Note: the PDK is modified. The flow below ran on ASAP7 with modified .lib files, in which the cells' delays, pin capacitances and power were randomly rescaled. The results are therefore not those of the original ASAP7. The other PDK files (.lef, .gds, wire RC) are unchanged.

==> config.mk <==
export PLATFORM = asap7
export DESIGN_NAME = seven_scan
export DESIGN_NICKNAME = d
export VERILOG_FILES = /design/src/rtl/seven_scan.sv
export SDC_FILE = /design/constraint.sdc
export NUM_CORES = 1
export LEC_CHECK = 0
export ABC_AREA = 1
export ABC_CLOCK_PERIOD_IN_PS = 540
export BC_NLDM_LIB_FILES = /design/modified/asap7sc7p5t_AO_RVT_FF_nldm_211120.lib /design/modified/asap7sc7p5t_INVBUF_RVT_FF_nldm_220122.lib /design/modified/asap7sc7p5t_OA_RVT_FF_nldm_211120.lib /design/modified/asap7sc7p5t_SIMPLE_RVT_FF_nldm_211120.lib /design/modified/asap7sc7p5t_SEQ_RVT_FF_nldm_220123.lib
export BUFFER_PORTS_ARGS = -buffer_cell BUFx2_ASAP7_75t_R
export CAP_MARGIN = 20
export CORE_ASPECT_RATIO = 0.8
export CORE_UTILIZATION = 45
export CORNER = BC
export DETAILED_ROUTE_END_ITERATION = 16
export GPL_ROUTABILITY_DRIVEN = 0
export PLACE_DENSITY = 0.65
export SKIP_LAST_GASP = 1
export SLEW_MARGIN = 10
export SYNTH_ARGS = -nofsm -noshare
export SYNTH_HDL_FRONTEND = slang
export SYNTH_SLANG_ARGS = --single-unit
==> constraint.sdc <==
# times in ps, capacitances in fF
create_clock -name clk -period 540 [get_ports clk]
set_input_delay 81 -clock clk [delete_from_list [all_inputs] [get_ports clk]]
set_output_delay 81 -clock clk [all_outputs]
set_load 0.5 [all_outputs]
==> src/rtl/seven_scan.sv <==
// seven_scan: time-multiplexed scan controller for an N-digit common-anode
// seven-segment display. Double-buffered digit codes, blanking gap before
// each digit, optional leading-zero suppression, active-low digit selects.
module seven_scan #(
    parameter int unsigned DIGITS = 4,
    parameter int unsigned DIV    = 50000,
    parameter int unsigned BLANK  = 500
) (
    input  logic                  clk,
    input  logic                  rst_n,
    input  logic                  en,
    input  logic                  load,
    input  logic [5*DIGITS-1:0]   digits_in,
    input  logic [DIGITS-1:0]     dp_in,
    input  logic                  lz_sup,
    output logic [4:0]            code_out,
    output logic                  dp_out,
    output logic [DIGITS-1:0]     sel_n,
    output logic                  frame_done
);

    localparam int unsigned CODE_W  = 5;
    localparam int unsigned CNT_MAX = (DIV > BLANK) ? DIV : BLANK;
    localparam int unsigned CNT_W   = (CNT_MAX > 1) ? $clog2(CNT_MAX) : 1;
    localparam int unsigned IDX_W   = (DIGITS > 1) ? $clog2(DIGITS) : 1;

    localparam logic [CNT_W-1:0]  BLANK_END  = CNT_W'(BLANK - 1);
    localparam logic [CNT_W-1:0]  SHOW_END   = CNT_W'(DIV - 1);
    localparam logic [IDX_W-1:0]  LAST_IDX   = IDX_W'(DIGITS - 1);
    localparam logic [CODE_W-1:0] CODE_BLANK = 5'h1F;

    typedef enum logic [1:0] {
        S_IDLE  = 2'd0,
        S_BLANK = 2'd1,
        S_SHOW  = 2'd2
    } state_t;

    state_t                     state;
    state_t                     state_d;

    logic [CNT_W-1:0]           cnt;
    logic [CNT_W-1:0]           cnt_d;
    logic [IDX_W-1:0]           idx;
    logic [IDX_W-1:0]           idx_d;

    logic [CODE_W*DIGITS-1:0]   pend_code;
    logic [DIGITS-1:0]          pend_dp;
    logic [CODE_W*DIGITS-1:0]   act_code;
    logic [DIGITS-1:0]          act_dp;
    logic [CODE_W*DIGITS-1:0]   act_code_d;
    logic [DIGITS-1:0]          act_dp_d;

    logic                       swap;
    logic                       ld_slot;
    logic                       fd_d;
    logic                       upper_zero;
    logic [CODE_W-1:0]          slot_code;
    logic                       slot_dp;

    logic [CODE_W-1:0]          code_d;
    logic                       dp_d;
    logic [DIGITS-1:0]          sel_d;

    // State register
    always_ff @(posedge clk or negedge rst_n) begin
        if (!rst_n) begin
            state <= S_IDLE;
        end else begin
            state <= state_d;
        end
    end

    // Next-state: dropping en always returns to IDLE on the next clock
    always_comb begin
        state_d = state;
        if (!en) begin
            state_d = S_IDLE;
        end else begin
            case (state)
                S_IDLE:  state_d = S_BLANK;
                S_BLANK: if (cnt == BLANK_END) state_d = S_SHOW;
                S_SHOW:  if (cnt == SHOW_END)  state_d = S_BLANK;
                default: state_d = S_IDLE;
            endcase
        end
    end

    // Slot sequencing: counter, digit index, frame boundary and swap request
    always_comb begin
        cnt_d   = cnt;
        idx_d   = idx;
        swap    = 1'b0;
        ld_slot = 1'b0;
        fd_d    = 1'b0;
        if (!en) begin
            cnt_d = '0;
            idx_d = '0;
        end else begin
            case (state)
                S_IDLE: begin
                    cnt_d   = '0;
                    idx_d   = '0;
                    swap    = 1'b1;
                    ld_slot = 1'b1;
                end
                S_BLANK: begin
                    if (cnt == BLANK_END) begin
                        cnt_d = '0;
                    end else begin
                        cnt_d = cnt + CNT_W'(1);
                    end
                end
                S_SHOW: begin
                    if (cnt == SHOW_END) begin
                        cnt_d   = '0;
                        ld_slot = 1'b1;
                        if (idx == LAST_IDX) begin
                            idx_d = '0;
                            swap  = 1'b1;
                            fd_d  = 1'b1;
                        end else begin
                            idx_d = idx + IDX_W'(1);
                        end
                    end else begin
                        cnt_d = cnt + CNT_W'(1);
                    end
                end
                default: begin
                    cnt_d = '0;
                    idx_d = '0;
                end
            endcase
        end
    end

    // Next active buffer and the code/dp for the digit about to be blanked-in;
    // newest load wins on a swap cycle, leading zeros scanned from the top down
    always_comb begin
        act_code_d = act_code;
        act_dp_d   = act_dp;
        if (swap) begin
            act_code_d = load ? digits_in : pend_code;
            act_dp_d   = load ? dp_in     : pend_dp;
        end
        upper_zero = 1'b1;
        slot_code  = CODE_BLANK;
        slot_dp    = 1'b0;
        for (int i = DIGITS - 1; i >= 0; i--) begin
            upper_zero = upper_zero & (act_code_d[CODE_W*i +: CODE_W] == 5'd0) & ~act_dp_d[i];
            if (IDX_W'(i) == idx_d) begin
                if (lz_sup && (i != 0) && upper_zero) begin
                    slot_code = CODE_BLANK;
                    slot_dp   = 1'b0;
                end else begin
                    slot_code = act_code_d[CODE_W*i +: CODE_W];
                    slot_dp   = act_dp_d[i];
                end
            end
        end
    end

    // Output next-values: selects follow the slot phase, code/dp change only on
    // blank entry so they are settled before the digit is selected
    always_comb begin
        sel_d  = sel_n;
        code_d = code_out;
        dp_d   = dp_out;
        if (!en) begin
            sel_d  = '1;
            code_d = CODE_BLANK;
            dp_d   = 1'b0;
        end else begin
            case (state)
                S_IDLE:  sel_d = '1;
                S_BLANK: if (cnt == BLANK_END) sel_d = ~(DIGITS'(1) << idx);
                S_SHOW:  if (cnt == SHOW_END)  sel_d = '1;
                default: sel_d = '1;
            endcase
            if (ld_slot) begin
                code_d = slot_code;
                dp_d   = slot_dp;
            end
        end
    end

    // Slot counter and digit index
    always_ff @(posedge clk or negedge rst_n) begin
        if (!rst_n) begin
            cnt <= '0;
            idx <= '0;
        end else begin
            cnt <= cnt_d;
            idx <= idx_d;
        end
    end

    // Pending buffer: captured on any load strobe
    always_ff @(posedge clk or negedge rst_n) begin
        if (!rst_n) begin
            pend_code <= '0;
            pend_dp   <= '0;
        end else if (load) begin
            pend_code <= digits_in;
            pend_dp   <= dp_in;
        end
    end

    // Active buffer: only changes at a frame boundary so a frame never tears
    always_ff @(posedge clk or negedge rst_n) begin
        if (!rst_n) begin
            act_code <= '0;
            act_dp   <= '0;
        end else begin
            act_code <= act_code_d;
            act_dp   <= act_dp_d;
        end
    end

    // Registered outputs
    always_ff @(posedge clk or negedge rst_n) begin
        if (!rst_n) begin
            sel_n      <= '1;
            code_out   <= CODE_BLANK;
            dp_out     <= 1'b0;
            frame_done <= 1'b0;
        end else begin
            sel_n      <= sel_d;
            code_out   <= code_d;
            dp_out     <= dp_d;
            frame_done <= fd_d;
        end
    end

endmodule

==> asap7_excerpts/config.mk <==
# From asap7/config.mk (excerpt)
# The design's config.mk overrides what is set with ?=.
export DONT_USE_CELLS          = *x1p*_ASAP7* *xp*_ASAP7*
export DONT_USE_CELLS          += SDF* ICG*
export PLACE_DENSITY ?= 0.60
export MIN_ROUTING_LAYER       ?= M2
export MIN_CLK_ROUTING_LAYER   ?= M4
export MAX_ROUTING_LAYER       ?= M7
==> asap7_excerpts/tech.lef <==
# From asap7/lef/asap7_tech_1x_201209.lef (excerpt)
LAYER M1
  TYPE ROUTING ;
  DIRECTION VERTICAL ;
  PITCH 0.036 ;
  WIDTH 0.018 ;
END M1
LAYER M2
  TYPE ROUTING ;
  DIRECTION HORIZONTAL ;
  WIDTH 0.018 ;
  PITCH 0.045 0.036 ;
END M2
LAYER M3
  TYPE ROUTING ;
  DIRECTION VERTICAL ;
  PITCH 0.036 ;
  WIDTH 0.018 ;
END M3
LAYER M4
  TYPE ROUTING ;
  DIRECTION HORIZONTAL ;
  PITCH 0.048 ;
  WIDTH 0.024 ;
END M4
LAYER M5
  TYPE ROUTING ;
  DIRECTION VERTICAL ;
  PITCH 0.048 ;
  WIDTH 0.024 ;
END M5
LAYER M6
  TYPE ROUTING ;
  DIRECTION HORIZONTAL ;
  PITCH 0.064 ;
  WIDTH 0.032 ;
END M6
LAYER M7
  TYPE ROUTING ;
  DIRECTION VERTICAL ;
  PITCH 0.064 ;
  WIDTH 0.032 ;
  TYPE ROUTING ;
  DIRECTION VERTICAL ;
END M7
# From asap7/lef/asap7sc7p5t_28_R_1x_220121a.lef (excerpt)
SITE asap7sc7p5t
  CLASS CORE ;
  SIZE 0.054 BY 0.270 ;
END asap7sc7p5t
==> asap7_excerpts/setRC.tcl <==
# From asap7/setRC.tcl (excerpt)
# kohm/um and fF/um, for estimates until the routed wires are extracted.
set_layer_rc -layer M2 -resistance 4.62311E-02 -capacitance 1.84542E-01
set_layer_rc -layer M3 -resistance 3.63251E-02 -capacitance 1.53955E-01
set_layer_rc -layer M4 -resistance 2.03083E-02 -capacitance 1.89434E-01
set_layer_rc -layer M5 -resistance 1.93005E-02 -capacitance 1.71593E-01
set_layer_rc -layer M6 -resistance 1.18619E-02 -capacitance 1.76146E-01
set_layer_rc -layer M7 -resistance 1.25311E-02 -capacitance 1.47030E-01
set_wire_rc -signal -resistance 3.23151E-02 -capacitance 1.73323E-01
set_wire_rc -clock -resistance 5.13971E-02 -capacitance 1.44549E-01
==> asap7_excerpts/modified/cells.lib <==
/* Modified .lib (not the original ASAP7 values) */
/* Excerpt of the modified library that the flow read. It holds, for a selection of cell families,
   the type with the most total area after synthesis of run 1. Some cells of the worst setup path
   after layout of run 1 are included. Some of that path's arcs have their delay table, with only
   the index points near the path's slews and loads. The other tables are samples, cut to their
   first index points. All files have the units and conditions of the first. Everything else is left
   out. */
/* /design/modified/asap7sc7p5t_AO_RVT_FF_nldm_211120.lib (modified) */
library (asap7sc7p5t_AO_RVT_FF_nldm_211120) {
  delay_model : table_lookup;
  capacitive_load_unit (1,ff);
  leakage_power_unit : "1pW";
  time_unit : "1ps";
  voltage_unit : "1V";
  nom_voltage : 0.77;
  lu_table_template (delay_template_7x7_x1) {
    variable_1 : input_net_transition;
    variable_2 : total_output_net_capacitance;
  }
  power_lut_template (power_template_7x7_x1) {
    variable_1 : input_transition_time;
    variable_2 : total_output_net_capacitance;
  }
  cell (AO21x1_ASAP7_75t_R) {
    area : 0.08748;
    leakage_power () {
      value : 123.843;
    }
    pin (Y) {
      direction : output;
      function : "(A1 * A2) + (B)";
      max_capacitance : 46.08;
      internal_power () {
        related_pin : "B";
        when : "(!A1 * !A2)";
        rise_power (power_template_7x7_x1) {
          index_1 ("5, 10");
          index_2 ("0.72, 1.44, 2.88");
          values ( \
            "0.10837, 0.113468, 0.117889", \
            "0.103166, 0.107361, 0.111938" \
          );
        }
      }
    }
    pin (A1) {
      direction : input;
      capacitance : 0.545607;
    }
    pin (A2) {
      direction : input;
      capacitance : 0.558072;
    }
    pin (B) {
      direction : input;
      capacitance : 0.558327;
    }
  }
  cell (AOI21x1_ASAP7_75t_R) {
    area : 0.11664;
    pin (Y) {
      direction : output;
      function : "(!A1 * !B) + (!A2 * !B)";
      max_capacitance : 23.04;
      timing () {
        related_pin : "A2";
        timing_sense : negative_unate;
        timing_type : combinational;
        cell_rise (delay_template_7x7_x1) {
          index_1 ("10, 20, 40, 80, 160");
          index_2 ("0.36, 0.72, 1.44, 2.88, 5.76, 11.52");
          values ( \
            "10.6388, 12.0224, 14.608, 19.6743, 29.6861, 49.7587", \
            "12.8711, 14.5008, 17.4882, 22.9652, 33.0759, 53.1193", \
            "16.1022, 18.0661, 21.6852, 28.0583, 39.3512, 59.7238", \
            "20.8456, 23.2932, 27.8739, 35.8484, 49.3569, 72.2578", \
            "28.2805, 31.379, 37.1811, 47.0133, 63.7919, 90.8896" \
          );
        }
        cell_fall (delay_template_7x7_x1) {
          index_1 ("20, 40, 80");
          index_2 ("0.72, 1.44");
          values ( \
            "11.3121, 13.7643", \
            "13.7378, 16.8252", \
            "16.6874, 20.6675" \
          );
        }
      }
    }
    pin (A1) {
      direction : input;
      capacitance : 1.09102;
    }
    pin (A2) {
      direction : input;
      capacitance : 0.958998;
    }
    pin (B) {
      direction : input;
      capacitance : 1.09263;
    }
  }
}
/* /design/modified/asap7sc7p5t_INVBUF_RVT_FF_nldm_220122.lib (modified) */
library (asap7sc7p5t_INVBUF_RVT_FF_nldm_211120) {
  lu_table_template (delay_template_7x7_x1) {
    variable_1 : input_net_transition;
    variable_2 : total_output_net_capacitance;
  }
  cell (BUFx2_ASAP7_75t_R) {
    area : 0.0729;
    leakage_power () {
      value : 221.795;
    }
    pin (Y) {
      direction : output;
      function : "A";
      max_capacitance : 92.16;
      timing () {
        related_pin : "A";
        timing_sense : positive_unate;
        timing_type : combinational;
        cell_rise (delay_template_7x7_x1) {
          index_1 ("5, 10");
          index_2 ("1.44, 2.88");
          values ( \
            "13.218, 15.6002", \
            "14.8063, 17.1824" \
          );
        }
      }
    }
    pin (A) {
      direction : input;
      capacitance : 0.502027;
    }
  }
  cell (INVx1_ASAP7_75t_R) {
    area : 0.04374;
    leakage_power () {
      value : 60.34;
    }
    pin (Y) {
      direction : output;
      function : "!A";
      max_capacitance : 46.08;
      timing () {
        related_pin : "A";
        timing_sense : negative_unate;
        timing_type : combinational;
        cell_rise (delay_template_7x7_x1) {
          index_1 ("5, 10");
          index_2 ("0.72, 1.44, 2.88");
          values ( \
            "5.50842, 7.60293, 11.7043", \
            "7.07598, 9.38648, 13.4694" \
          );
        }
      }
    }
    pin (A) {
      direction : input;
      capacitance : 0.704227;
    }
  }
}
/* /design/modified/asap7sc7p5t_OA_RVT_FF_nldm_211120.lib (modified) */
library (asap7sc7p5t_OA_RVT_FF_nldm_211120) {
  lu_table_template (delay_template_7x7_x1) {
    variable_1 : input_net_transition;
    variable_2 : total_output_net_capacitance;
  }
  cell (OAI21x1_ASAP7_75t_R) {
    area : 0.11664;
    leakage_power () {
      value : 206.043;
    }
    pin (Y) {
      direction : output;
      function : "(!A1 * !A2) + (!B)";
      max_capacitance : 46.08;
      timing () {
        related_pin : "A2";
        timing_sense : negative_unate;
        timing_type : combinational;
        cell_rise (delay_template_7x7_x1) {
          index_1 ("10, 20, 40");
          index_2 ("1.44, 2.88, 5.76");
          values ( \
            "13.0558, 17.5822, 26.5399", \
            "15.6133, 20.5067, 29.5085", \
            "19.43, 25.0997, 35.1287" \
          );
        }
      }
    }
    pin (A1) {
      direction : input;
      capacitance : 1.27639;
    }
    pin (A2) {
      direction : input;
      capacitance : 1.11129;
    }
    pin (B) {
      direction : input;
      capacitance : 1.42026;
    }
  }
}
/* /design/modified/asap7sc7p5t_SIMPLE_RVT_FF_nldm_211120.lib (modified) */
library (asap7sc7p5t_SIMPLE_RVT_FF_nldm_250407) {
  lu_table_template (delay_template_7x7) {
    variable_1 : input_net_transition;
    variable_2 : total_output_net_capacitance;
  }
  power_lut_template (power_template_7x7) {
    variable_1 : input_transition_time;
    variable_2 : total_output_net_capacitance;
  }
  cell (AND2x2_ASAP7_75t_R) {
    area : 0.08748;
    pin (Y) {
      direction : output;
      function : "(A * B)";
      max_capacitance : 92.16;
      timing () {
        related_pin : "A";
        timing_sense : positive_unate;
        timing_type : combinational;
        cell_fall (delay_template_7x7) {
          index_1 ("5, 10, 20, 40");
          index_2 ("1.44, 2.88");
          values ( \
            "15.0847, 17.386", \
            "16.8196, 19.121", \
            "20.212, 22.5146", \
            "25.5832, 27.9874" \
          );
        }
      }
    }
    pin (A) {
      direction : input;
      capacitance : 0.51463;
    }
    pin (B) {
      direction : input;
      capacitance : 0.52508;
    }
  }
  cell (AND3x1_ASAP7_75t_R) {
    area : 0.08748;
    cell_leakage_power : 129.609;
    leakage_power () {
      value : 129.609;
    }
    pin (Y) {
      direction : output;
      function : "(A * B * C)";
      max_capacitance : 46.08;
    }
    pin (A) {
      direction : input;
      capacitance : 0.594523;
    }
    pin (B) {
      direction : input;
      capacitance : 0.557327;
    }
    pin (C) {
      direction : input;
      capacitance : 0.587329;
    }
  }
  cell (NAND2x1_ASAP7_75t_R) {
    area : 0.08748;
    cell_leakage_power : 124.139;
    leakage_power () {
      value : 124.139;
    }
    pin (Y) {
      direction : output;
      function : "(!A) + (!B)";
      max_capacitance : 46.08;
    }
    pin (A) {
      direction : input;
      capacitance : 1.10056;
    }
    pin (B) {
      direction : input;
      capacitance : 1.10216;
    }
  }
  cell (NAND2x2_ASAP7_75t_R) {
    area : 0.1458;
    pin (Y) {
      direction : output;
      function : "(!A) + (!B)";
      max_capacitance : 92.16;
      timing () {
        related_pin : "A";
        timing_sense : negative_unate;
        timing_type : combinational;
        cell_fall (delay_template_7x7) {
          index_1 ("10, 20, 40");
          index_2 ("5.76, 11.52");
          values ( \
            "16.4055, 25.0535", \
            "18.9931, 27.9732", \
            "22.6871, 32.9384" \
          );
        }
      }
    }
    pin (A) {
      direction : input;
      capacitance : 2.14107;
    }
    pin (B) {
      direction : input;
      capacitance : 2.2662;
    }
  }
  cell (NOR2x1_ASAP7_75t_R) {
    area : 0.08748;
    cell_leakage_power : 114.682;
    leakage_power () {
      value : 114.682;
    }
    pin (Y) {
      direction : output;
      function : "(!A * !B)";
      max_capacitance : 46.08;
      timing () {
        related_pin : "A";
        timing_sense : negative_unate;
        timing_type : combinational;
        cell_rise (delay_template_7x7) {
          index_1 ("20, 40");
          index_2 ("0.72, 1.44");
          values ( \
            "12.3011, 15.2874", \
            "15.0123, 18.6867" \
          );
        }
      }
      internal_power () {
        related_pin : "B";
        rise_power (power_template_7x7) {
          index_1 ("5, 10, 20");
          index_2 ("0.72, 1.44, 2.88");
          values ( \
            "0.396288, 0.405447, 0.412812", \
            "0.386106, 0.393701, 0.40371", \
            "0.384307, 0.38816, 0.394543" \
          );
        }
      }
    }
    pin (A) {
      direction : input;
      capacitance : 1.01318;
    }
    pin (B) {
      direction : input;
      capacitance : 1.0269;
    }
  }
  cell (OR4x1_ASAP7_75t_R) {
    area : 0.10206;
    cell_leakage_power : 98.3377;
    leakage_power () {
      value : 98.3377;
    }
    pin (Y) {
      direction : output;
      function : "(A) + (B) + (C) + (D)";
      max_capacitance : 46.08;
      timing () {
        related_pin : "A";
        timing_sense : positive_unate;
        timing_type : combinational;
        cell_rise (delay_template_7x7) {
          index_1 ("5, 10, 20");
          index_2 ("0.72, 1.44, 2.88");
          values ( \
            "15.5064, 18.7081, 24.7125", \
            "17.722, 20.9275, 26.9495", \
            "20.7761, 24.0456, 30.1189" \
          );
        }
      }
    }
    pin (A) {
      direction : input;
      capacitance : 0.545252;
    }
    pin (B) {
      direction : input;
      capacitance : 0.509325;
    }
    pin (C) {
      direction : input;
      capacitance : 0.508237;
    }
    pin (D) {
      direction : input;
      capacitance : 0.523268;
    }
  }
  cell (TIEHIx1_ASAP7_75t_R) {
    area : 0.04374;
    cell_leakage_power : 1.68645;
    leakage_power () {
      value : 1.68645;
    }
    pin (H) {
      direction : output;
      function : "1";
    }
  }
}
/* /design/modified/asap7sc7p5t_SEQ_RVT_FF_nldm_220123.lib (modified) */
library (asap7sc7p5t_SEQ_RVT_FF_nldm_220123) {
  lu_table_template (delay_template_7x7) {
    variable_1 : input_net_transition;
    variable_2 : total_output_net_capacitance;
  }
  power_lut_template (passive_power_template_7x1) {
    variable_1 : input_transition_time;
  }
  cell (DFFASRHQNx1_ASAP7_75t_R) {
    area : 0.37908;
    leakage_power () {
      value : 282.193;
    }
    pin (QN) {
      direction : output;
      function : "IQN";
      max_capacitance : 46.08;
      timing () {
        related_pin : "CLK";
        timing_sense : non_unate;
        timing_type : rising_edge;
        cell_rise (delay_template_7x7) {
          index_1 ("10, 20, 40");
          index_2 ("2.88, 5.76");
          values ( \
            "44.0067, 52.9086", \
            "46.4978, 55.4025", \
            "50.1118, 59.0159" \
          );
        }
      }
    }
    pin (CLK) {
      direction : input;
      capacitance : 0.467931;
      internal_power () {
        when : "(!D * !RESETN * !SETN * !QN)";
        rise_power (passive_power_template_7x1) {
          index_1 ("5, 10, 20");
          values ( \
            "0.2676, 0.263728, 0.259978" \
          );
        }
      }
    }
    pin (D) {
      direction : input;
      capacitance : 0.579789;
    }
    pin (RESETN) {
      direction : input;
      capacitance : 0.746705;
    }
    pin (SETN) {
      direction : input;
      capacitance : 1.08295;
    }
    ff (IQN,IQNN) {
      clear : "!SETN";
      clocked_on : "CLK";
      next_state : "!D";
      preset : "!RESETN";
    }
  }
}
The following results are with the modified .lib, not the original.
-- Word-level counts from Yosys, hierarchy flattened
Index checks and enable logic that the tools add are counted.
- bits in registers: 79
- bits in latches: 0
- RAM bits: 0
- ROM bits: 0
- bits of input ports: 29
- output and inout bits: 11
- word-level logic and storage cells: 90
- memories kept: 0
- $add $sub $neg: 2
- multipliers: 0
- div/mod/pow operators: 0
- $lt $le $gt $ge: 0
- eq/ne operators: 11
- shift-type cells: 1
- multiplexer cells: 47
- bitwise gates (word level): 9
- reduce and logical (&&, ||, !) cells: 9
- operators with widths (operator ; count):
    16-bit 2-to-1 mux ; 3
    5-bit 2-to-1 mux ; 9
    20-bit 2-to-1 mux ; 2
    16-bit one-hot mux with 2 select lines ; 1
    4-bit 2-to-1 mux ; 5
    16-bit by 1-bit adder with 16-bit output, second input constant ; 1
    16-bit equality test, second input constant ; 1
    16-bit by 9-bit equality test with 1-bit output, second input constant ; 1
    1-bit 2-to-1 mux ; 16
    5-bit zero test ; 3
    2-bit 2-to-1 mux ; 6
    4-bit one-hot mux with 2 select lines ; 1
    3-bit inequality test, second input constant ; 2
    2-bit one-hot mux with 3 select lines ; 1
    1-bit bitwise AND ; 5
    2-bit equality test, first input constant ; 2
    2-bit equality test, second input constant ; 2
    2-bit zero test ; 2
    4-bit inverter ; 1
    1-bit one-hot mux with 2 select lines ; 2
    2-bit one-hot mux with 2 select lines ; 1
    1-bit by 2-bit left shift with 4-bit output, first input constant ; 1
    1-bit logical AND ; 3
    1-bit inverter ; 3
    other kinds (5) ; 5

-- Logic depth before layout (Yosys ltp)
Gate-level depths: netlist of run 1.
- depth after elaboration: 18
- gate-level depth with buffers: 15
- gate-level depth less buffers: 14

-- Least setup slack after synthesis of run 1
OpenSTA, ideal clock, no wires.
- kind: register to register
- start: reg cnt[0]
- end: reg code_out[0]
- library setup time: 14.2 ps
- arrival: 302.2 ps
- required time: 525.8 ps
- setup slack: 223.7 ps
- stages on the path, launching flop included: 15
- path buffers: 1
- period minus slack after synthesis: 316.3 ps
- path through: DFFASRHQNx1 NOR2x2 AND2x4 AND2x4 AND3x2 OAI21x1 BUFx12f NOR2x2 NOR2x2 NOR2x2 AND2x4 AOI21x1 AOI21x1 OAI21x1 AOI21x1
- word-level cells in the longest chain between the ends: 17
- elaborated cells on any way between the ends: 40
- those cells by class: eq/ne (5); mux (20); bitwise (8); reduce/logical (7)
- ends and longest elaborated chain (element ; line ; RTL):
    from (decl) ; 41 ; logic [CNT_W-1:0] cnt;
    from (signal assigned) ; 192 ; cnt <= cnt_d;
    16-bit equality test * ; 114 ; if (cnt == SHOW_END) begin
    1-bit 2-to-1 mux * ; 114 ;
    1-bit one-hot mux with 2 select lines * ; 99 ; case (state)
    1-bit 2-to-1 mux * ; 95 ; if (!en) begin
    20-bit 2-to-1 mux * ; 141 ; if (swap) begin
    named net act_code_d[19] ; 50 ; logic [CODE_W*DIGITS-1:0] act_code_d;
    5-bit zero test * ; 149 ; upper_zero = upper_zero & (act_code_d[CODE_W*i +: CODE_W] == 5'd0) & ~act_dp_d[i];
    1-bit bitwise AND * ; 149 ;
    1-bit bitwise AND (4 in a row) ; 149 ;
    1-bit logical AND ; 151 ; if (lz_sup && (i != 0) && upper_zero) begin
    5-bit 2-to-1 mux ; 151 ;
    5-bit 2-to-1 mux * (2 in a row) ; 150 ; if (IDX_W'(i) == idx_d) begin
    5-bit 2-to-1 mux * ; 179 ; if (ld_slot) begin
    5-bit 2-to-1 mux * ; 168 ; if (!en) begin
    to (signal assigned) ; 228 ; code_out <= code_d;
    to (decl) ; 16 ; output logic [4:0] code_out,
The timed path passes the listed nets; every way through them passes the cells marked *. The select of a mux whose other input is x is not followed.
A chain may end at the register's enable or synchronous reset.

-- Final worst setup path of run 1
- start: reg cnt[0]
- end: reg code_out[0]
- elaborated cells on any way between the ends: 40
- those cells by class: eq/ne (5); mux (20); bitwise (8); reduce/logical (7)
- RTL lines (element ; line):
    16-bit equality test * ; 114
    1-bit 2-to-1 mux * ; 114
    1-bit one-hot mux with 2 select lines * ; 99
    1-bit 2-to-1 mux * ; 95
    20-bit 2-to-1 mux * ; 141
    named net act_code_d[12] ; 50
    5-bit zero test * ; 149
    1-bit bitwise AND * (2 in a row) ; 149
    1-bit bitwise AND (2 in a row) ; 149
    1-bit logical AND ; 151
    5-bit 2-to-1 mux ; 151
    5-bit 2-to-1 mux * (2 in a row) ; 150
    5-bit 2-to-1 mux * ; 179
    5-bit 2-to-1 mux * ; 168
Marked as above.

-- Cells and area after synthesis of run 1, for the excerpt's cell types
- instances and area (cell type ; count ; area (sq um)):
    DFFASRHQNx1 ; 79 ; 29.947
    NOR2x1 ; 60 ; 5.249
    AO21x1 ; 44 ; 3.849
    AOI21x1 ; 31 ; 3.616
    INVx1 ; 73 ; 3.193
    OAI21x1 ; 20 ; 2.333
    AND3x1 ; 26 ; 2.274
    AND2x2 ; 24 ; 2.100
    NAND2x1 ; 11 ; 0.962
    BUFx2 ; 8 ; 0.583
    NAND2x2 ; 4 ; 0.583
    OR4x1 ; 1 ; 0.102
    TIEHIx1 ; 1 ; 0.044
    other types (18) ; 74 ; 9.667
    all cells ; 456 ; 64.502

-- Slew, load and delay along the final worst setup path of run 1
Loads are pin plus wire capacitance. Wire resistance can move a delay away from a plain table lookup.
- kind: register to register
- launch clock arrival: 48.3 ps
- arc by arc (cell type ; timing arc ; edge in and out ; wire delay to the input (ps) ; input transition (ps) ; fanout ; load capacitance (fF) ; cell delay (ps)):
    DFFASRHQNx1 ; CLK -> QN ; rise -> rise ; 0.0 ; 19.0 ; 3 ; 4.02 ; 49.5
    NOR2x2 ; B -> Y ; rise -> fall ; 0.7 ; 32.4 ; 7 ; 5.40 ; 22.3
    AND2x2 ; A -> Y ; fall -> fall ; 0.6 ; 27.9 ; 4 ; 2.87 ; 24.5
    AND2x2 ; A -> Y ; fall -> fall ; 0.3 ; 11.5 ; 1 ; 1.11 ; 16.8
    NAND2x1 ; A -> Y ; fall -> rise ; 0.1 ; 6.5 ; 1 ; 1.59 ; 15.6
    OAI21x1 ; A2 -> Y ; rise -> fall ; 0.2 ; 21.3 ; 11 ; 14.00 ; 41.3
    AOI21x1 ; A2 -> Y ; fall -> rise ; 5.9 ; 89.0 ; 2 ; 3.34 ; 39.2
    NOR2x2 ; A -> Y ; rise -> fall ; 0.2 ; 50.1 ; 2 ; 2.03 ; 20.5
    NOR2x1 ; A -> Y ; fall -> rise ; 0.1 ; 22.2 ; 1 ; 1.11 ; 14.2
    AND3x2 ; C -> Y ; rise -> rise ; 0.2 ; 18.0 ; 2 ; 3.79 ; 27.4
    NAND2x2 ; A -> Y ; rise -> fall ; 0.5 ; 18.2 ; 5 ; 5.94 ; 18.5
    OAI21x1 ; A2 -> Y ; fall -> rise ; 0.6 ; 26.4 ; 1 ; 1.54 ; 17.2
    AOI21x1 ; A2 -> Y ; rise -> fall ; 0.2 ; 21.3 ; 1 ; 1.03 ; 12.5
    AOI21x1 ; A2 -> Y ; fall -> rise ; 0.1 ; 19.1 ; 1 ; 0.75 ; 14.4
- arrival: 392.1 ps
- required time: 575.4 ps
- setup slack: 183.3 ps

The following results are with the modified .lib, not the original.
==> out/qor.csv, run 1 <==
stage,metric,value,unit
drt,final wirelength,1120,microns
flow_run,Max-cap violations,0,
global_routing,vias in the first global route,3877,
sta,Least-Margin Pin Slew,145,ps
sta,post-layout minimum cycle time,357,ps
setup_path,crit end category,flop,
synth,Seq cells post-synth,79,
power_and_ir_drop,Clock power frac,22.2,%
power_and_ir_drop,Sw Ratio,43.6,%
sta,Final Cycle Share,66.1,%
setup_path,Worst R2R Path Depth,13,
clock_network,Root Driver,BUFx4,
sta,Worst Skew,3.08,ps
min_path,Worst Hold Class,flop to flop,
setup_path,CP Launch Type,flop,
setup_path,CP Buf/Inv Count,0,
power_and_ir_drop,LEAKAGE,65.9,nW
drt,initial DRC count,128,
synth,post-synthesis cell count,456,
setup_path,required time of the critical path,575,ps
sta,FMAX,2.80,GHz
global_routing,GRT overflow,0,
global_routing,first-pass GRT wire length,1850,microns
power_and_ir_drop,sequential share of power,36.6,%
placed_design,HPWL after DPL,840,microns
global_routing,largest net degree at the start of global routing,49,
cells_and_area,Multi-input gate area,29.3,sq um
setup_path,r2r setup slk,183,ps
cells_and_area,Layout Cells excl Fill,655,
setup_path,"delay-heaviest family, CP",simple AND/OR/NAND/NOR gates,
run_status,status,"complete, no violations",
cells_and_area,fraction of layout cells with a size suffix above 1,25.1,%
setup_path,CP Cell Sequence,NOR2x2 > AND2x2 > AND2x2 > NAND2x1 > OAI21x1 > AOI21x1 > NOR2x2 > NOR2x1 > AND3x2 > NAND2x2 > OAI21x1 > AOI21x1 > AOI21x1,
die,Die H,12.7,microns
cells_and_area,area grow syn2layout,13.7,%
drt,vias,4078,
clock_network,CTS buffer count,9,
clock_network,H-Tree Level Count,3,
die,Initial Util,45.9,%
sta,setup slack after layout,183,ps
synth,register area share after synthesis,46.4,%
synth,yosys warns,1,
clock_network,CTS Buffer Depth,2,
setup_path,FF-to-FF End,code_out[0],
cells_and_area,Reg area,29.9,sq um
placed_design,IO Port Bufs,39,
drt,DRC Markers,0,
sta,setup TNS,0,ps
clock_network,number of hold buffers added after cts,0,
setup_path,Crit-path slowest cell,DFFASRHQNx1,
synth,Synth top cells by count,"79 x DFFASRHQNx1, 73 x INVx1, 60 x NOR2x1",
synth,ys async rst share,100,%
drt,via density per instance,6.23,
clock_network,clock sink count,79,
die,Die Width,15.4,microns
placed_design,pre-CTS WS,169,ps
drt,"antenna viol nets, final",0,
die,row cnt,39,
drt,Wirelength per Cell,1.71,microns
clock_network,Worst-Skew Late Latency,48,ps
synth,Most used DFF post-synth,DFFASRHQNx1,
sta,Final Hold Viols,0,
clock_network,"Reg clk slew, reported paths",19,ps
min_path,Hold Path Depth,1,
clock_network,CTS tree,done,
die,# IOs,40,
die,Total Die Area,196,sq um
setup_path,CP peak stage delay,49,ps
cells_and_area,NumNets Final,601,
power_and_ir_drop,logic gate share of total power,41.2,%
min_path,Hold Path Origin,sel_n[0],
synth,top cell type's share of synthesized area,46.4,%
setup_path,worst path arrival time,392,ps
setup_path,Crit Path Max Fanout,11,
setup_path,Setup Crit Path Kind,flop to flop,
die,area of the core,140,sq um
synth,post-synthesis cell type count,31,
drt,Pre-Repair DR Iteration Count,3,
global_routing,All-Layer GR Usage,7.40,%
synth,Mean Syn Cell Area,0.141,sq um
clock_network,"Setup Fix Bufs, Post-CTS",0,
sta,max-slew violations,0,
synth,Mapped Area,64.5,sq um
sta,setup violators final,0,
setup_path,reg2reg start,cnt[0],
placed_design,# placed instances,639,
cells_and_area,fillcell total,773,
power_and_ir_drop,Net Sw Power,0.272,mW
power_and_ir_drop,Int Power,0.352,mW
sta,Rel. slew slack,54.8,%
power_and_ir_drop,Pwr Density,8510,nW/um^2
power_and_ir_drop,Worst VDD drop,2.57,mV
synth,"top cells by area, synth","DFFASRHQNx1 46%, NOR2x1 8.1%, NOR2x2 7.0%",
sta,RSZ-0062 raised after global routing,no,
setup_path,"most used cell, CP",AOI21x1,
min_path,worst hold endpoint,sel_n[0],
synth,"count leader, synth",DFFASRHQNx1,
synth,Synth area leader,DFFASRHQNx1,
clock_network,post_cts resized,0,
cells_and_area,antenna cell count,0,
==> cells in the final DEF (no fill, tap or decap), drive strengths merged, types with 4 or more instances in the layout <==
cell type,count
TIEHI,79
AND2,29
BUF,52
INV,84
DFFASRHQN,79
NOR2,91
OAI21,20
NAND2,15
AOI21,31
OA21,14
AO21,44
AOI22,4
AND3,29
==> worst register-to-register path, stage by stage, from the launching register on <==
cell and delay, ps:
DFFASRHQNx1 49, NOR2x2 23, AND2x2 25, AND2x2 17, NAND2x1 16, OAI21x1 42, AOI21x1 45, NOR2x2 21
NOR2x1 14, AND3x2 28, NAND2x2 19, OAI21x1 18, AOI21x1 13, AOI21x1 14
==> power groups by stage <==
stage	clock, mW	combinational [mW]	sequential (mW)
floorplan	0	0.228	0.228
finish	0.139	0.257	0.228
CTS	0.142	0.258	0.229
global route	0.148	0.273	0.231
detailed placement	0	0.257	0.233
global placement	0	0.256	0.232
==> cell type report <==
class	count	area share (%)
Tap cell	78	3.10
Clock inverter	6	0.517
Multi-Input combinational cell	283	39.9
Clock buffer	10	1.85
Inverter	78	4.87
Timing Repair Buffer	42	4.23
Sequential cell	79	40.8
Tie cell	79	4.71
==> kinds of logic (layout without fill, tap and decap cells) <==
kind of cell	after synthesis	after routing	synth area share (%)
AOI/OAI and AO/OA	115	115	18.8
buffers and inverters	93	136	8.11
DFF	79	79	46.4
other	1	79	0.0678
and+or+nand+nor	168	168	26.6
==> layer usage <==
layer	routed length, microns	global-route usage, %	vias to the layer above
M1	-	-	1587
M2	459	18.3	2265
M3	527	13.7	196
M4	106	2.86	30
M5	30	1.87	0
M6	0	0	0
M7	0	0	-
==> flip-flops by register name, summed over array words and instances (netlist names), 2 cells and up <==
register	flops
cnt	16
pend_dp	4
code_out	5
act_code	20
state	2
act_dp	4
idx	2
pend_code	20
sel_n	4
==> stage by stage <==
| stage | util [%] | hold slack, ps | power, mW | area (sq um) |
|---|---|---|---|---|
| after detailed placement | 51.0 | 39.4 | 0.490 | 71.6 |
| after global routing | 52.2 | 42.9 | 0.652 | 73.4 |
| after CTS | 52.2 | 40.3 | 0.629 | 73.4 |
| after global placement | 51.0 | 39.8 | 0.488 | 71.6 |
| after floorplan | - | 38.3 | 0.456 | 67.9 |
| final | 52.2 | 40.3 | 0.624 | 73.4 |
==> worst max-delay path by stage <==
| stage | cells past startpoint | endpoint | startpoint |
|---|---|---|---|
| 6_report | 13 | code_out[0] | cnt[0] |
| 5_1_grt | 13 | code_out[0] | cnt[0] |
| 3_3_place_gp | 11 | code_out[0] | load |
| 3_5_place_dp | 11 | code_out[1] | load |
| 4_1_cts | 13 | code_out[0] | cnt[0] |
| 2_1_floorplan | 14 | code_out[0] | cnt[0] |
Power figures use the tool's default switching activity.
==> run 2, diff against run 1 <==
--- a/config.mk
+++ b/config.mk
@@ -6,7 +6,7 @@
 export NUM_CORES = 1
 export LEC_CHECK = 0
 export ABC_AREA = 1
-export ABC_CLOCK_PERIOD_IN_PS = 540
+export ABC_CLOCK_PERIOD_IN_PS = 351
 export BC_NLDM_LIB_FILES = /design/modified/asap7sc7p5t_AO_RVT_FF_nldm_211120.lib /design/modified/asap7sc7p5t_INVBUF_RVT_FF_nldm_220122.lib /design/modified/asap7sc7p5t_OA_RVT_FF_nldm_211120.lib /design/modified/asap7sc7p5t_SIMPLE_RVT_FF_nldm_211120.lib /design/modified/asap7sc7p5t_SEQ_RVT_FF_nldm_220123.lib
 export BUFFER_PORTS_ARGS = -buffer_cell BUFx2_ASAP7_75t_R
 export CAP_MARGIN = 20
==> constraint.sdc (replaced) <==
# times in ps, capacitances in fF
create_clock -name clk -period 351 [get_ports clk]
set_input_delay 52.65 -clock clk [delete_from_list [all_inputs] [get_ports clk]]
set_output_delay 52.65 -clock clk [all_outputs]
set_load 0.5 [all_outputs]
The following results are with the modified .lib, not the original.
==> out/qor.csv, run 2 (same netlist as run 1, synthesis figures left out) <==
stage,metric,value,unit,change
cells_and_area,area grow syn2layout,14.3,%,
global_routing,largest net degree at the start of global routing,46,,-6.1%
sta,FMAX,2.97,GHz,+6.1%
setup_path,crit path capture,code_out[4],,
power_and_ir_drop,Pwr Density,12600,nW/um^2,+48%
sta,max-slew violations,0,,unchanged
die,Die H,12.7,microns,unchanged
setup_path,FF-to-FF End,code_out[4],,
setup_path,Worst R2R Path Depth,14,,+1
clock_network,H-Tree Level Count,3,,unchanged
placed_design,Placed Area,72.4,sq um,+1.0%
drt,final wirelength,1110,microns,-0.98%
sta,RSZ-0062 raised after global routing,no,,
die,area of the core,140,sq um,unchanged
setup_path,CP peak stage delay,50,ps,about the same
setup_path,crit end category,flop,,
run_status,status,"complete, no violations",,
setup_path,Setup Crit Path Kind,flop to flop,,
die,Initial Util,45.9,%,unchanged
sta,post-layout minimum cycle time,336,ps,-20.4 ps
clock_network,Worst-Skew Late Latency,49,ps,about the same
drt,DRC Markers,0,,unchanged
power_and_ir_drop,Worst VDD drop,3.74,mV,+46%
setup_path,CP Launch Type,flop,,
cells_and_area,Largest regs,"act_code (20), pend_code (20), cnt (16)",,
placed_design,HPWL after DPL,849,microns,+1.1%
global_routing,first-pass GRT wire length,1820,microns,-1.9%
drt,vias,4087,,+0.22%
cells_and_area,post-route cell area,73.7,sq um,+0.52%
clock_network,CTS tree,done,,
min_path,Worst Hold Class,input pin to flop,,
drt,"antenna viol nets, final",0,,unchanged
clock_network,post_cts resized,0,,unchanged
cells_and_area,fraction of layout cells with a size suffix above 1,26.0,%,+0.90 points
drt,initial DRC count,61,,-52%
flow_run,Max-cap violations,0,,unchanged
setup_path,CP Cell Sequence,NOR2x2 > AND2x4 > AND2x4 > AND3x2 > OAI21x1 > BUFx6f > NOR2x1 > NOR2x2 > NOR2x2 > AND2x2 > AOI21x1 > AOI21x1 > OAI21x1 > AOI21x1,,
drt,Wirelength per Cell,1.68,microns,-2.0%
placed_design,IO Port Bufs,39,,unchanged
die,Die Width,15.4,microns,unchanged
global_routing,All-Layer GR Usage,7.33,%,-0.071 points
sta,setup TNS,0,ps,unchanged
cells_and_area,NumNets Final,608,,+1.2%
clock_network,CTS buffer count,9,,unchanged
global_routing,vias in the first global route,3790,,-2.2%
clock_network,clock sink count,79,,unchanged
setup_path,Crit-path slowest cell,DFFASRHQNx1,,
setup_path,Worst path depth,14,,+1
sta,Final Hold Viols,0,,unchanged
sta,Rel. slew slack,49.6,%,-5.2 points
sta,WHS,24.6,ps,-15.7 ps
clock_network,"Setup Fix Bufs, Post-CTS",0,,unchanged
setup_path,Crit Path Max Fanout,26,,+15
die,row cnt,39,,unchanged
min_path,Hold Path Origin,dp_in[0],,
global_routing,GRT overflow,0,,unchanged
setup_path,reg2reg start,cnt[0],,
setup_path,r2r setup slk,15,ps,-169 ps
setup_path,worst path arrival time,372,ps,-21 ps
cells_and_area,"commonest cells after routing, fill and taps aside","79 x DFFASRHQNx1, 79 x TIEHIx1, 73 x INVx1",,
setup_path,"delay-heaviest family, CP",simple AND/OR/NAND/NOR gates,,
sta,Worst Skew,3.22,ps,+0.143 ps
die,Total Die Area,196,sq um,unchanged
drt,via density per instance,6.17,,-0.84%
drt,Pre-Repair DR Iteration Count,4,,+1
sta,setup violators final,0,,unchanged
setup_path,required time of the critical path,386,ps,-189 ps
sta,Final Cycle Share,95.8,%,+30 points
power_and_ir_drop,LEAKAGE,66.8,nW,+1.3%
sta,Least-Margin Pin Slew,161,ps,+16.5 ps
setup_path,crit path launch,cnt[0],,
clock_network,"Reg clk slew, reported paths",18,ps,about the same
clock_network,number of hold buffers added after cts,0,,unchanged
clock_network,CTS Buffer Depth,2,,unchanged
cells_and_area,antenna cell count,0,,unchanged
cells_and_area,fillcell total,762,,-1.4%
clock_network,Root Driver,BUFx4,,
die,# IOs,40,,unchanged
setup_path,CP Buf/Inv Count,1,,+1
cells_and_area,Util after Layout,52.5,%,+0.27 points
==> run 2: cell types whose count changed in the layout (fill, tap and decap cells not counted) <==
cell / delta
INVx2: -1
BUFx3: +5
BUFx6f: +2
INVx3: +2
BUFx24: -1
==> run 2: final cells by class <==
type / count / area [sq um] / share of cell area, %
Sequential cell: 79 / 29.9 / 40.6
Multi-Input combinational cell: 283 / 29.3 / 39.7
Timing Repair Buffer: 49 / 3.83 / 5.20
Inverter: 78 / 3.57 / 4.84
Tie cell: 79 / 3.46 / 4.69
Tap cell: 78 / 2.27 / 3.08
Clock buffer: 9 / 0.919 / 1.25
Clock inverter: 7 / 0.467 / 0.633
==> run 2: where the power goes <==
part / switching [mW] / internal [mW] / total, mW
clock: 0.114 / 0.0636 / 0.178
sequential: 0.0354 / 0.316 / 0.352
combinational: 0.268 / 0.132 / 0.400
total: 0.418 / 0.512 / 0.929
==> run 2: metal layers <==
layer | wire length, microns | global-route usage [%]
M5 | 30 | 2.22
M7 | 0 | 0
M4 | 85 | 2.38
M2 | 480 | 18.4
M3 | 515 | 13.4
M6 | 0 | 0
==> run 2: how the worst min path moves through the flow <==
stage | end | depth (start not counted)
finish | pend_dp[0] | 2
global route | pend_code[3] | 2
CTS | pend_code[2] | 2
detailed placement | sel_n[3] | 1
global placement | sel_n[0] | 1
floorplan | code_out[0] | 0
==> run 2: metrics by stage <==
| stage | setup slack (ps) | instances | total power, mW |
|---|---|---|---|
| CTS | 16.0 | 662 | 0.937 |
| floorplan | 34.7 | 534 | 0.701 |
| global route | 1.47 | 662 | 0.973 |
| detailed placement | 20.7 | 646 | 0.759 |
| global placement | 25.5 | 646 | 0.753 |
| finish | 14.7 | 662 | 0.929 |
==> run 3, diff against run 2 <==
--- a/config.mk
+++ b/config.mk
@@ -5,7 +5,6 @@
 export SDC_FILE = /design/constraint.sdc
 export NUM_CORES = 1
 export LEC_CHECK = 0
-export ABC_AREA = 1
 export ABC_CLOCK_PERIOD_IN_PS = 351
 export BC_NLDM_LIB_FILES = /design/modified/asap7sc7p5t_AO_RVT_FF_nldm_211120.lib /design/modified/asap7sc7p5t_INVBUF_RVT_FF_nldm_220122.lib /design/modified/asap7sc7p5t_OA_RVT_FF_nldm_211120.lib /design/modified/asap7sc7p5t_SIMPLE_RVT_FF_nldm_211120.lib /design/modified/asap7sc7p5t_SEQ_RVT_FF_nldm_220123.lib
 export BUFFER_PORTS_ARGS = -buffer_cell BUFx2_ASAP7_75t_R
The following results are with the modified .lib, not the original.
==> out/qor.csv, run 3 <==
stage,metric,value,unit,change
sta,Worst Skew,3.41,ps,+0.188 ps
setup_path,CP Launch Type,flop,,
synth,yosys warns,1,,unchanged
placed_design,HPWL after DPL,879,microns,+3.5%
synth,Most used DFF post-synth,DFFASRHQNx1,,
flow_run,Max-cap violations,0,,unchanged
setup_path,required time of the critical path,395,ps,+9 ps
setup_path,crit end category,flop,,
clock_network,Root Driver,BUFx4,,
cells_and_area,NumNets Final,578,,-4.9%
global_routing,vias in the first global route,3793,,+0.079%
power_and_ir_drop,Clock power frac,20.0,%,+0.8 points
power_and_ir_drop,sequential share of power,40.0,%,+2.2 points
die,area of the core,128,sq um,-8.6%
clock_network,Worst-Skew Late Latency,49,ps,about the same
sta,RSZ-0062 raised after global routing,yes,,
synth,Mapped Area,60.1,sq um,-6.9%
die,# IOs,40,,unchanged
drt,DRC Markers,0,,unchanged
synth,post-synthesis cell count,401,,-12%
clock_network,CTS buffer count,9,,unchanged
min_path,Worst Hold Class,input pin to asynchronous set/reset pin,,
setup_path,Setup Crit Path Kind,flop to flop,,
global_routing,largest net degree at the start of global routing,37,,-20%
global_routing,All-Layer GR Usage,8.00,%,+0.67 points
clock_network,number of hold buffers added after cts,0,,unchanged
power_and_ir_drop,LEAKAGE,71.2,nW,+6.6%
cells_and_area,"commonest cells after routing, fill and taps aside","79 x DFFASRHQNx1, 79 x TIEHIx1, 39 x NAND2x1, 39 x BUFx2, 35 x BUFx3",,
synth,register area share after synthesis,49.9,%,+3.4 points
synth,top cell type's share of synthesized area,49.9,%,+3.4 points
cells_and_area,Largest regs,"act_code (20), pend_code (20), cnt (16)",,
run_status,status,"finished, violations left",,
placed_design,# placed instances,601,,-7.0%
cells_and_area,area grow syn2layout,20.1,%,
placed_design,IO Port Bufs,39,,unchanged
sta,setup TNS,-2.09,ps,-2.09 ps
synth,"top cells by area, synth","DFFASRHQNx1 50%, NAND2x1 5.7%, OA21x2 4.8%",,
drt,Pre-Repair DR Iteration Count,4,,unchanged
synth,post-synthesis cell type count,37,,+19%
power_and_ir_drop,Worst VDD drop,3.74,mV,about the same
synth,Seq cells post-synth,79,,unchanged
die,Total Die Area,184,sq um,-5.9%
power_and_ir_drop,Int Power,0.577,mW,+13%
sta,setup slack after layout,-2.09,ps,-16.8 ps
sta,FMAX,2.83,GHz,-4.8%
sta,Rel. slew slack,52.6,%,+2.9 points
power_and_ir_drop,logic gate share of total power,40.0,%,-3.0 points
sta,Final Cycle Share,101,%,+4.8 points
clock_network,"Reg clk slew, reported paths",18,ps,about the same
drt,Wirelength per Cell,1.83,microns,+9.1%
sta,max-slew violations,0,,unchanged
run_status,failing checks,negative setup slack,,
drt,initial DRC count,89,,+46%
setup_path,Crit Path Max Fanout,8,,-69%
synth,ys async rst share,100,%,unchanged
die,Die Width,14.9,microns,-3.1%
clock_network,CTS Buffer Depth,2,,unchanged
die,Die H,12.3,microns,-3.0%
sta,setup violators final,1,,+1
cells_and_area,Util after Layout,56.2,%,+3.7 points
cells_and_area,antenna cell count,0,,unchanged
die,row cnt,37,,-5.1%
synth,Mean Syn Cell Area,0.150,sq um,+5.9%
drt,via density per instance,6.71,,+8.6%
cells_and_area,fraction of layout cells with a size suffix above 1,33.4,%,+7.4 points
sta,Least-Margin Pin Slew,152,ps,-9.43 ps
synth,"count leader, synth",DFFASRHQNx1,,
clock_network,post_cts resized,0,,unchanged
drt,vias,4212,,+3.1%
drt,final wirelength,1150,microns,+3.5%
clock_network,H-Tree Level Count,3,,unchanged
cells_and_area,Layout Cells excl Fill,628,,-5.1%
power_and_ir_drop,Sw Ratio,40.1,%,-4.9 points
sta,Final Hold Viols,0,,unchanged
die,Initial Util,46.8,%,+0.85 points
global_routing,GRT overflow,0,,unchanged
synth,Synth top cells by count,"79 x DFFASRHQNx1, 39 x NAND2x1, 31 x NOR2x1",,
setup_path,worst path arrival time,397,ps,+26 ps
global_routing,first-pass GRT wire length,1890,microns,+3.7%
power_and_ir_drop,Pwr Density,13300,nW/um^2,+5.9%
synth,Synth area leader,DFFASRHQNx1,,
power_and_ir_drop,Net Sw Power,0.385,mW,-7.7%
sta,post-layout minimum cycle time,353,ps,+16.8 ps
drt,"antenna viol nets, final",0,,unchanged
clock_network,CTS tree,done,,
clock_network,clock sink count,79,,unchanged
run 3: cell types whose count changed after synthesis, sizes merged, moves of 12 or more:
cell / previous run / this run
OR2: 1 / 16
OAI21: 20 / 2
OR4: 1 / 13
NAND2: 15 / 40
AOI21: 31 / 9
AND3: 29 / 17
NOR2: 91 / 31
INV: 78 / 28
OA21: 14 / 28
OR3: 0 / 22
AO21: 44 / 30
run 3: critical path: stages (launching register included):
cell and delay, ps:
DFFASRHQNx1 42, OR4x1 42, OR5x1 57, OA31x2 31, BUFx6f 18, OR2x2 27, AO21x1 21, OA211x2 33
OR4x1 42, OA211x2 34
run 3: layout make-up:
type | instances | area, sq um
fillers | 691 | 56.3
well taps | 74 | 2.16
inverters | 28 | 1.24
flip-flops and latches | 79 | 29.9
tie cells | 79 | 3.46
multi-input cells | 274 | 27.3
repair buffers | 78 | 6.49
clock inverters | 6 | 0.496
clock buffers | 10 | 1.04
run 3: worst paths after layout:
| kind | from | slack, ps | cells after the start | to |
|---|---|---|---|---|
| hold / removal | rst_n | 22 | 1 | cnt[14] |
| min in group clk | digits_in[4] | 22 | 2 | pend_code[4] |
| setup reg to reg | cnt[2] | -2 | 9 | dp_out |
| hold reg to reg | pend_code[3] | 49 | 2 | pend_code[3] |
| setup / recovery | cnt[2] | -2 | 9 | dp_out |
| max in group asynchronous | rst_n | 243 | 2 | pend_dp[2] |
run 3: routing by layer:
metal	vias to the layer above	track usage [%]	wire [microns]	part of all wire, %
M3	211	14.0	509	44
M1	1600	-	-	-
M2	2369	20.9	513	45
M5	0	2.17	27	2.3
M7	-	0	0	0
M6	0	0	0	0
M4	32	2.56	101	8.8
run 3: logic make-up after synthesis:
| group | Yosys count | share of synthesized area, % |
|---|---|---|
| xor+xnor | 4 | 1.07 |
| buf+inv | 47 | 4.64 |
| compound gates | 90 | 16.4 |
| other cells | 1 | 0.0728 |
| simple gates | 180 | 27.9 |
| flops | 79 | 49.9 |
run 3: power by group through the flow:
stage | logic, mW | registers (mW) | clock network, mW
global placement | 0.363 | 0.391 | 0
CTS | 0.371 | 0.384 | 0.196
finish | 0.385 | 0.385 | 0.192
floorplan | 0.289 | 0.388 | 0
global route | 0.404 | 0.390 | 0.206
detailed placement | 0.365 | 0.392 | 0
run 3: repair_timing:
| item | 4_1_cts | 5_1_grt |
|---|---|---|
| endpoints found under the setup margin | 3 | 7 |
| setup buffers | 3 | 8 |
| gates cloned | 0 | 0 |
| pin swaps | 2 | 7 |
| hold endpoints to repair | 0 | 0 |
run 3: stage by stage:
stage | instance area [sq um] | hold slack (ps) | power (mW) | worst slack [ps]
3_5_place_dp | 69.6 | 49.1 | 0.756 | -3.74
3_3_place_gp | 69.6 | 48.5 | 0.753 | 2.04
2_1_floorplan | 63.5 | 28.9 | 0.677 | -20.2
5_1_grt | 72.1 | 18.3 | 1.00 | -8.97
4_1_cts | 71.4 | 20.5 | 0.951 | -1.30
6_report | 72.1 | 21.8 | 0.962 | -2.09
